==> src/rtl/inst_fetch_queue_if.sv <==
// Fetch-queue bus: instruction-memory address/data, redirect request and the
// valid/ready decode handshake, with one modport for each side.
interface inst_fetch_queue_if #(
    parameter int DEPTH = 4
);
    localparam int CW = $clog2(DEPTH + 1);

    logic [31:0]   imem_addr;
    logic [31:0]   imem_data;
    logic          redirect_valid;
    logic [31:0]   redirect_pc;
    logic          out_valid;
    logic          out_ready;
    logic [31:0]   out_inst;
    logic [31:0]   out_pc;
    logic [CW-1:0] count;

    modport master (
        output imem_addr,
        input  imem_data,
        input  redirect_valid,
        input  redirect_pc,
        output out_valid,
        input  out_ready,
        output out_inst,
        output out_pc,
        output count
    );

    modport slave (
        input  imem_addr,
        output imem_data,
        output redirect_valid,
        output redirect_pc,
        input  out_valid,
        output out_ready,
        input  out_inst,
        input  out_pc,
        input  count
    );
endinterface

==> src/rtl/inst_fetch_queue.sv <==
// Instruction-fetch front end: drives the fetch PC, captures returned words into
// a small PC-tagged prefetch FIFO and hands them to decode; redirects flush it.
module inst_fetch_queue #(
    parameter int          DEPTH    = 4,
    parameter logic [31:0] RESET_PC = 32'h0000_0000
) (
    input logic                 clk,
    input logic                 reset,
    inst_fetch_queue_if.master  bus
);
    localparam int AW = $clog2(DEPTH);
    localparam int CW = $clog2(DEPTH + 1);

    logic [31:0]   fetch_pc_r;
    logic [63:0]   storage_r [DEPTH];
    logic [AW-1:0] rd_ptr_r;
    logic [AW-1:0] wr_ptr_r;
    logic [CW-1:0] count_r;

    logic          empty_s;
    logic          full_s;
    logic          pop_s;
    logic          push_s;

    // Handshake decode; a redirect suppresses both push and pop.
    always_comb begin
        empty_s = (count_r == {CW{1'b0}});
        full_s  = (count_r == CW'(DEPTH));
        pop_s   = ~empty_s & bus.out_ready & ~bus.redirect_valid;
        push_s  = ~bus.redirect_valid & (~full_s | pop_s);
    end

    // Fetch PC, pointers and occupancy; reset beats redirect beats push/pop.
    always_ff @(posedge clk) begin
        if (reset) begin
            fetch_pc_r <= RESET_PC;
            rd_ptr_r   <= {AW{1'b0}};
            wr_ptr_r   <= {AW{1'b0}};
            count_r    <= {CW{1'b0}};
        end else if (bus.redirect_valid) begin
            // Masking keeps the target word-aligned regardless of the low bits.
            fetch_pc_r <= bus.redirect_pc & 32'hFFFF_FFFC;
            rd_ptr_r   <= {AW{1'b0}};
            wr_ptr_r   <= {AW{1'b0}};
            count_r    <= {CW{1'b0}};
        end else begin
            if (push_s) begin
                wr_ptr_r   <= wr_ptr_r + AW'(1);
                fetch_pc_r <= fetch_pc_r + 32'd4;
            end
            if (pop_s) begin
                rd_ptr_r <= rd_ptr_r + AW'(1);
            end
            count_r <= count_r + CW'(push_s) - CW'(pop_s);
        end
    end

    // Entry storage, deliberately not cleared on reset.
    always_ff @(posedge clk) begin
        if (!reset && push_s) begin
            storage_r[wr_ptr_r] <= {fetch_pc_r, bus.imem_data};
        end
    end

    // Head presentation, zeroed while the queue is empty.
    always_comb begin
        bus.imem_addr = fetch_pc_r;
        bus.count     = count_r;
        bus.out_valid = ~empty_s;
        if (empty_s) begin
            bus.out_pc   = 32'h0000_0000;
            bus.out_inst = 32'h0000_0000;
        end else begin
            bus.out_pc   = storage_r[rd_ptr_r][63:32];
            bus.out_inst = storage_r[rd_ptr_r][31:0];
        end
    end
endmodule

==> src/flat_wrapper.sv <==
// flat-port wrapper written by rule: the top's interface ports become plain ports
module inst_fetch_queue_flat 
#(
    parameter int          DEPTH    = 4,
    parameter logic [31:0] RESET_PC = 32'h0000_0000
)
  (clk, reset, bus_imem_addr, bus_imem_data, bus_redirect_valid, bus_redirect_pc, bus_out_valid, bus_out_ready, bus_out_inst, bus_out_pc, bus_count);
  inst_fetch_queue_if #(.DEPTH(DEPTH)) bus_i ();
  input logic clk;
  input logic reset;
  output wire logic [$bits(bus_i.imem_addr)-1:0] bus_imem_addr;
  input wire logic [$bits(bus_i.imem_data)-1:0] bus_imem_data;
  input wire logic [$bits(bus_i.redirect_valid)-1:0] bus_redirect_valid;
  input wire logic [$bits(bus_i.redirect_pc)-1:0] bus_redirect_pc;
  output wire logic [$bits(bus_i.out_valid)-1:0] bus_out_valid;
  input wire logic [$bits(bus_i.out_ready)-1:0] bus_out_ready;
  output wire logic [$bits(bus_i.out_inst)-1:0] bus_out_inst;
  output wire logic [$bits(bus_i.out_pc)-1:0] bus_out_pc;
  output wire logic [$bits(bus_i.count)-1:0] bus_count;
  assign bus_imem_addr = bus_i.imem_addr;
  assign bus_i.imem_data = bus_imem_data;
  assign bus_i.redirect_valid = bus_redirect_valid;
  assign bus_i.redirect_pc = bus_redirect_pc;
  assign bus_out_valid = bus_i.out_valid;
  assign bus_i.out_ready = bus_out_ready;
  assign bus_out_inst = bus_i.out_inst;
  assign bus_out_pc = bus_i.out_pc;
  assign bus_count = bus_i.count;
  inst_fetch_queue #(.DEPTH(DEPTH), .RESET_PC(RESET_PC)) u_core (.clk(clk), .reset(reset), .bus(bus_i));
endmodule
==> config.mk <==
export PLATFORM = ihp-sg13g2
export DESIGN_NAME = inst_fetch_queue_flat
export DESIGN_NICKNAME = d
export VERILOG_FILES = /design/src/rtl/inst_fetch_queue_if.sv /design/src/rtl/inst_fetch_queue.sv /design/src/flat_wrapper.sv
export SDC_FILE = /design/constraint.sdc
export NUM_CORES = 1
export LEC_CHECK = 0
export ABC_AREA = 1
export BUFFER_PORTS_ARGS = -buffer_cell sg13g2_buf_4
export CORE_ASPECT_RATIO = 0.5
export CORE_MARGIN = 20
export CORE_UTILIZATION = 42
export DETAILED_ROUTE_END_ITERATION = 8
export GPL_ROUTABILITY_DRIVEN = 0
export HOLD_SLACK_MARGIN = 0.15
export SYNTH_ARGS = -nofsm -noshare
export SYNTH_HDL_FRONTEND = slang
export SYNTH_SLANG_ARGS = --single-unit
==> constraint.sdc <==
create_clock -name clk -period 6.8 [get_ports clk]
set_input_delay 0.68 -clock clk [delete_from_list [all_inputs] [get_ports clk]]
set_output_delay 0.68 -clock clk [all_outputs]
set_load 0.05 [all_outputs]
==> results of run 1 <==
[path summary, 6_finish.rpt]
path	startpoint	to	depth (start not counted)
hold reg to reg	u_core.storage_r[1][17]	u_core.storage_r[1][17]	2
setup / recovery	u_core.bus.imem_addr[3]	u_core.bus.imem_addr[29]	14
setup reg to reg	u_core.bus.imem_addr[3]	u_core.bus.imem_addr[29]	14
hold / removal	u_core.storage_r[1][17]	u_core.storage_r[1][17]	2
[synthesized netlist by cell type, types with 3 or more instances]
master	instances	area share
sg13g2_nand2_1	277	0.081
sg13g2_xnor2_1	9	0.0052
sg13g2_a21oi_1	142	0.052
sg13g2_nor2b_1	3	0.0011
sg13g2_buf_1	119	0.035
sg13g2_nor3_1	4	0.0015
sg13g2_nand4_1	6	0.0026
sg13g2_nand3_1	86	0.031
sg13g2_a22oi_1	30	0.013
sg13g2_nor2_1	18	0.0052
sg13g2_o21ai_1	336	0.12
sg13g2_nand2b_1	133	0.048
sg13g2_dfrbpq_1	287	0.56
sg13g2_nor3_2	5	0.0033
sg13g2_inv_1	142	0.031
sg13g2_buf_4	4	0.0023
[critical path, stage by stage (launching register included)]
cell             delay (ns)
sg13g2_dfrbpq_1        0.24
sg13g2_nand3_1         0.24
sg13g2_nor3_2          0.15
sg13g2_nand4_1         0.27
sg13g2_nor3_2          0.24
sg13g2_nand4_1         0.32
sg13g2_nor3_2          0.18
sg13g2_nand4_1         0.30
sg13g2_nor3_2          0.21
sg13g2_nand4_1         0.29
sg13g2_nor3_2          0.24
sg13g2_inv_1           0.09
sg13g2_o21ai_1         0.10
sg13g2_nand3_1         0.09
sg13g2_a21oi_1         0.09
[layout make-up]
cell class / instances / share of cell area
clock inverters: 1 / 0.000171
multi-input cells: 1052 / 0.288
repair buffers: 322 / 0.110
flip-flops and latches: 287 / 0.441
inverters: 142 / 0.0243
clock buffers: 49 / 0.0698
tie cells: 291 / 0.0663
[registers in the layout, summed over array words and instances (netlist names), named ones only]
register / cells
u_core.rd_ptr_r: 2
u_core.storage_r: 248
u_core.bus.count: 3
u_core.wr_ptr_r: 2
u_core.bus.imem_addr: 30
[metal layers]
metal / global-route usage / up-vias / part of all wire
Metal1: - / 6308 / -
Metal5: 0 / - / 0.0010
Metal2: 0.200 / 4940 / 0.59
Metal3: 0.113 / 118 / 0.39
Metal4: 0 / 2 / 0.011
[logic make-up after synthesis]
group,share of synthesized area
DFF,0.564
other,0.000582
buffers and inverters,0.0680
and+or+nand+nor,0.174
xor gates and xnor gates,0.00582
AOI/OAI and AO/OA,0.187
[power groups by stage]
stage | Combinational [mW] | Sequential, mW | Clock, mW
floorplan | 0.255 | 2.66 | 0
global placement | 0.371 | 2.66 | 0
detailed placement | 0.379 | 2.66 | 0
CTS | 0.381 | 2.65 | 1.58
global route | 0.426 | 2.66 | 1.64
finish | 0.380 | 2.65 | 1.56
==> flow_metrics.py, run 1 <==
metrics = {
    "timing": {
        "fin_ws_ns": 3.61,
        "maximum_operating_frequency_mhz": 314,
        "actual_slew_at_the_worst_max_slew_pin_ns": 0.296,
        "fin_hold_ws_ns": 0.284,
        "final.min_clock_period_ns": 3.19,
        "period_share": 0.469,
        "totalNegativeSetupSlack_ns": 0,
        "slew-limit-headroom": 0.882,
        "final.setup_skew_ns": 0.00648,
        "final-setup-viol-count": 0,
        "drv_slew": 0,
        "number_of_max_fanout_violations_in_the_final_report": 0,
        "rsz0062_at_grt": "false",
        "hold_violations": 0,
    },
    "clock_network": {
        "cts_tree": "built",
        "cts.htree.levels": 3,
        "cts.hold.buffers_added": 0,
        "cts-buffers-inserted": 45,
        "setup_repair_bufs_after_cts": 0,
        "clk_root_buffer_cell": "sg13g2_buf_16",
        "cts-resized-gates": 0,
        "cts.reportedPaths.clkPinSlew_ns": 0.02,
        "clk_latency_ns": 0.27,
        "cts-root-to-sink-buffers": 3,
        "cts_num_sinks": 287,
    },
    "final_layout": {
        "most-common-layout-cells": "sg13g2_o21ai_1 (336), sg13g2_dfrbpq_1 (287), sg13g2_tiehi (287), sg13g2_nand2_1 (277)",
        "layoutNonFillerInstCount": 2144,
        "n_antenna_cell": 0,
        "finalInstanceArea_mm2": 0.0319,
        "number_of_nets_in_the_final_layout": 2209,
        "ff_latch_area_mm2": 0.0141,
        "multi_input_area_mm2": 0.00917,
        "final_common_cell": "sg13g2_o21ai_1",
        "final_util": 0.556,
        "final.fill_count": 3173,
        "layout-drive-gt1-share": 0.100,
        "synthesis_to_layout_area_growth_pct": 27.7,
    },
    "critical_path": {
        "timing_worst_setup_path_type": "reg -> reg",
        "crit_path_end_kind": "flop",
        "critPathMaxFanout": 6,
        "worstSetupStartpointType": "flop",
        "regToRegSetupSlack_ns": 3.61,
        "cp_data_required_time_ns": 6.93,
        "worstPathArrival_ns": 3.32,
    },
    "drt": {
        "drt_iter0_drc": 454,
        "routed-wl-metal4_um": 538,
        "detail_route.drc_violations": 0,
        "detail-route-antenna-nets": 0,
        "metal3RoutedLength_mm": 18.9,
        "drt_pass_1_iters": 5,
        "totalWireLength_mm": 48.0,
        "detail_route.wirelength.metal2_mm": 28.4,
        "detail_route.vias_per_cell": 5.30,
        "dr_total_vias": 11400,
        "drt-wirelength-per-cell_um": 22.4,
    },
    "die": {
        "std_cell_rows": 44,
        "taps": 0,
        "die_width_um": 385,
        "core_area_mm2": 0.0572,
        "floorplan.io_pins": 168,
        "floorplan.die.height_um": 212,
        "initial_utilization": 0.436,
        "dieArea_mm2": 0.0817,
    },
    "global_route": {
        "overflow": 0,
        "first_global_vias": 11700,
        "global_route_wire_length_before_repair_mm": 75.9,
        "grt_max_degree": 9,
        "grt_use_total": 0.0759,
        "antenna_found_initial": 0,
    },
    "power": {
        "switching_share": 0.174,
        "comb_power_share": 0.083,
        "total_leakage_power_nw": 1770,
        "net-switching-power_uw": 798,
        "power.share.clock": 0.340,
        "pwr_density_cell_mw_per_mm2": 144,
        "cellInternalPower_mw": 3.79,
        "power.share.sequential": 0.577,
        "peak_supply_drop_v": 0.00313,
        "power_mw": 4.59,
    },
    "logic_synthesis": {
        "synthCells": 1606,
        "yosys_most_used_dff": "sg13g2_dfrbpq_1",
        "ys_ff_latch": 287,
        "number_of_warning_messages_in_the_yosys_log": 1,
        "syn-mean-instance-area_um2": 15.5,
        "synth_seq_area_share": 0.564,
        "syn_area_mm2": 0.0249,
        "number_of_unique_standard_cell_types_used_by_synthesis": 21,
    },
    "outcome": {
        "outcome": "finished, final reports clean",
    },
    "placement": {
        "number_of_cells_in_the_design_after_placement": 2094,
        "place.port_buffers": 161,
        "place_ws_ns": 3.67,
        "detailed_place.area_mm2": 0.0296,
        "detailedPlacementHpwl_mm": 37.4,
    },
    "min_path": {
        "timing.hold.worst.class": "reg -> reg",
    },
    "run": {
        "cap_viol_max_count": 0,
    },
}
Power figures use the tool's default switching activity.
==> run 2: changes to the inputs <==
clock period = 2.7 ns   (was 6.8 ns; I/O delays follow)
==> flow_metrics.py, run 2 (same netlist as run 1, synthesis figures left out) <==
metrics = {
    "placement": {
        "place.port_buffers": 161,
        "place_ws_ns": 0.139,
        "number_of_cells_in_the_design_after_placement": 2123,
        "detailedPlacementHpwl_mm": 38.7,
    },
    "die": {
        "core_area_mm2": 0.0572,
        "initial_utilization": 0.436,
        "floorplan.die.height_um": 212,
        "dieArea_mm2": 0.0817,
        "die_width_um": 385,
        "std_cell_rows": 44,
        "floorplan.io_pins": 168,
        "taps": 0,
    },
    "timing": {
        "final.min_clock_period_ns": 2.49,
        "hold_violations": 0,
        "maximum_operating_frequency_mhz": 401,
        "final-setup-viol-count": 0,
        "number_of_max_fanout_violations_in_the_final_report": 0,
        "slew-limit-headroom": 0.817,
        "period_share": 0.923,
        "fin_ws_ns": 0.209,
        "final.setup_skew_ns": 0.0108,
        "totalNegativeSetupSlack_ns": 0,
        "drv_slew": 0,
        "actual_slew_at_the_worst_max_slew_pin_ns": 0.458,
    },
    "min_path": {
        "timing.hold.worst_endpoint": "u_core.bus.imem_addr[27]",
        "worstHoldStart": "bus_redirect_pc[27]",
        "min_delay_path_depth": 3,
        "timing.hold.worst.class": "in -> reg",
    },
    "drt": {
        "drt-wirelength-per-cell_um": 22.6,
        "drt_iter0_drc": 467,
        "drt_pass_1_iters": 5,
        "detail_route.drc_violations": 0,
        "detail-route-antenna-nets": 0,
        "dr_total_vias": 11600,
        "totalWireLength_mm": 49.3,
        "detail_route.vias_per_cell": 5.32,
    },
    "critical_path": {
        "crit_path_top_delay_cell": "sg13g2_dfrbpq_1",
        "worstSetupStartpointType": "flop",
        "startpoint_of_the_most_critical_register_to_register_path": "u_core.bus.imem_addr[5]",
        "worstRegToRegCells": 17,
        "timing_worst_setup_path_type": "reg -> reg",
        "path_cells": "inv_1, nor3_2, nand4_1, buf_2, nor3_2, nand4_1, buf_2, nor3_2, nand4_1, nor3_2, nand4_1, buf_2, nor3_2, nand2_1, xnor2_1, nand2_1, a21oi_1",
        "worstPathArrival_ns": 2.64,
        "rr_endpoint": "u_core.bus.imem_addr[28]",
        "cp_data_required_time_ns": 2.84,
        "path_common_cell": "sg13g2_nor3_2",
        "crit_path_end_kind": "flop",
        "max_stage_delay_ns": 0.22,
        "regToRegSetupSlack_ns": 0.21,
        "critPathMaxFanout": 6,
    },
    "final_layout": {
        "synthesis_to_layout_area_growth_pct": 29.0,
        "number_of_nets_in_the_final_layout": 2249,
        "layoutNonFillerInstCount": 2184,
        "ff_latch_area_mm2": 0.0141,
        "final.fill_count": 3144,
        "largest_register": "u_core.storage_r",
        "n_antenna_cell": 0,
        "final_common_cell": "sg13g2_o21ai_1",
        "largest_register_ffs": 248,
        "multi_input_area_mm2": 0.00917,
        "layout-drive-gt1-share": 0.102,
        "most-common-layout-cells": "sg13g2_o21ai_1 (336), sg13g2_dfrbpq_1 (287), sg13g2_tiehi (287), sg13g2_nand2_1 (277), sg13g2_buf_1 (192)",
    },
    "clock_network": {
        "cts_tree": "built",
        "cts.htree.levels": 3,
        "cts-resized-gates": 0,
        "cts-root-to-sink-buffers": 3,
        "clk_root_buffer_cell": "sg13g2_buf_16",
        "clk_latency_ns": 0.27,
        "cts-buffers-inserted": 45,
        "cts.reportedPaths.clkPinSlew_ns": 0.02,
        "cts_num_sinks": 287,
    },
    "power": {
        "cellInternalPower_mw": 9.54,
        "comb_power_share": 0.084,
        "net-switching-power_mw": 2.02,
        "pwr_density_cell_mw_per_mm2": 359,
        "power_mw": 11.6,
        "total_leakage_power_nw": 1760,
        "peak_supply_drop_v": 0.00846,
        "switching_share": 0.174,
        "power.share.clock": 0.340,
        "power.share.sequential": 0.577,
    },
    "global_route": {
        "first_global_vias": 11600,
        "antenna_found_initial": 0,
        "grt_use_total": 0.0774,
        "global_route_wire_length_before_repair_mm": 76.2,
        "grt_max_degree": 9,
        "overflow": 0,
    },
    "run": {
        "cap_viol_max_count": 0,
    },
    "outcome": {
        "outcome": "finished, final reports clean",
    },
}
==> run 2: layer usage <==
metal | wire length [um] | GRT usage | vias to the layer above
Metal5 | 0 | 0 | -
Metal3 | 19700 | 0.117 | 123
Metal1 | - | - | 6399
Metal4 | 639 | 0 | 0
Metal2 | 29000 | 0.201 | 5095
==> run 2: worst max path at each step <==
| stage | startpoint | to | slack [ns] | cells after the start |
|---|---|---|---|---|
| 2_1_floorplan | u_core.bus.imem_addr[3] | u_core.bus.imem_addr[28] | 0.19 | 17 |
| 3_3_place_gp | u_core.bus.imem_addr[3] | u_core.bus.imem_addr[31] | 0.18 | 15 |
| 3_5_place_dp | u_core.bus.imem_addr[5] | u_core.bus.imem_addr[28] | 0.14 | 14 |
| 4_1_cts | u_core.bus.imem_addr[5] | u_core.bus.imem_addr[28] | 0.13 | 14 |
| 5_1_grt | u_core.bus.imem_addr[5] | u_core.bus.imem_addr[28] | -0.07 | 17 |
| 6_report | u_core.bus.imem_addr[5] | u_core.bus.imem_addr[28] | 0.21 | 17 |
==> run 2: worst max-delay path, delay by kind of cell (launching register included) <==
kind,cells,cell delay (ns)
xor+xnor,1,0.09
compound gates,1,0.07
buf+inv,4,0.50
simple gates,11,1.49
flops,1,0.22
==> run 2: repair_timing <==
action,CTS,global route
hold endpoints to repair,2,0
setup buffers,0,10
endpoints found under the setup margin,0,5
hold buffers,1,0
==> run 2: through the flow <==
stage	util	cell area [um2]	hold slack [ns]
after detailed placement	0.522	29900	0.279
after floorplan	-	27000	0.266
after global placement	0.522	29900	0.274
after global routing	0.562	32200	0.196
final	0.562	32200	0.235
after CTS	0.561	32100	0.190
==> run 2: final cells by class <==
class,count,area share
tie cells,291,0.0656
clock inverters,1,0.000169
inverters,142,0.0240
clock buffers,49,0.0691
multi-input cells,1052,0.285
repair buffers,362,0.119
flip-flops and latches,287,0.437
==> run 2: power by group through the flow <==
stage / clock [mW] / sequential, mW / combinational (mW)
final: 3.93 / 6.66 / 0.965
after global routing: 4.13 / 6.70 / 1.08
after CTS: 3.97 / 6.66 / 0.968
after detailed placement: 0 / 6.71 / 0.961
after global placement: 0 / 6.70 / 0.941
after floorplan: 0 / 6.69 / 0.642
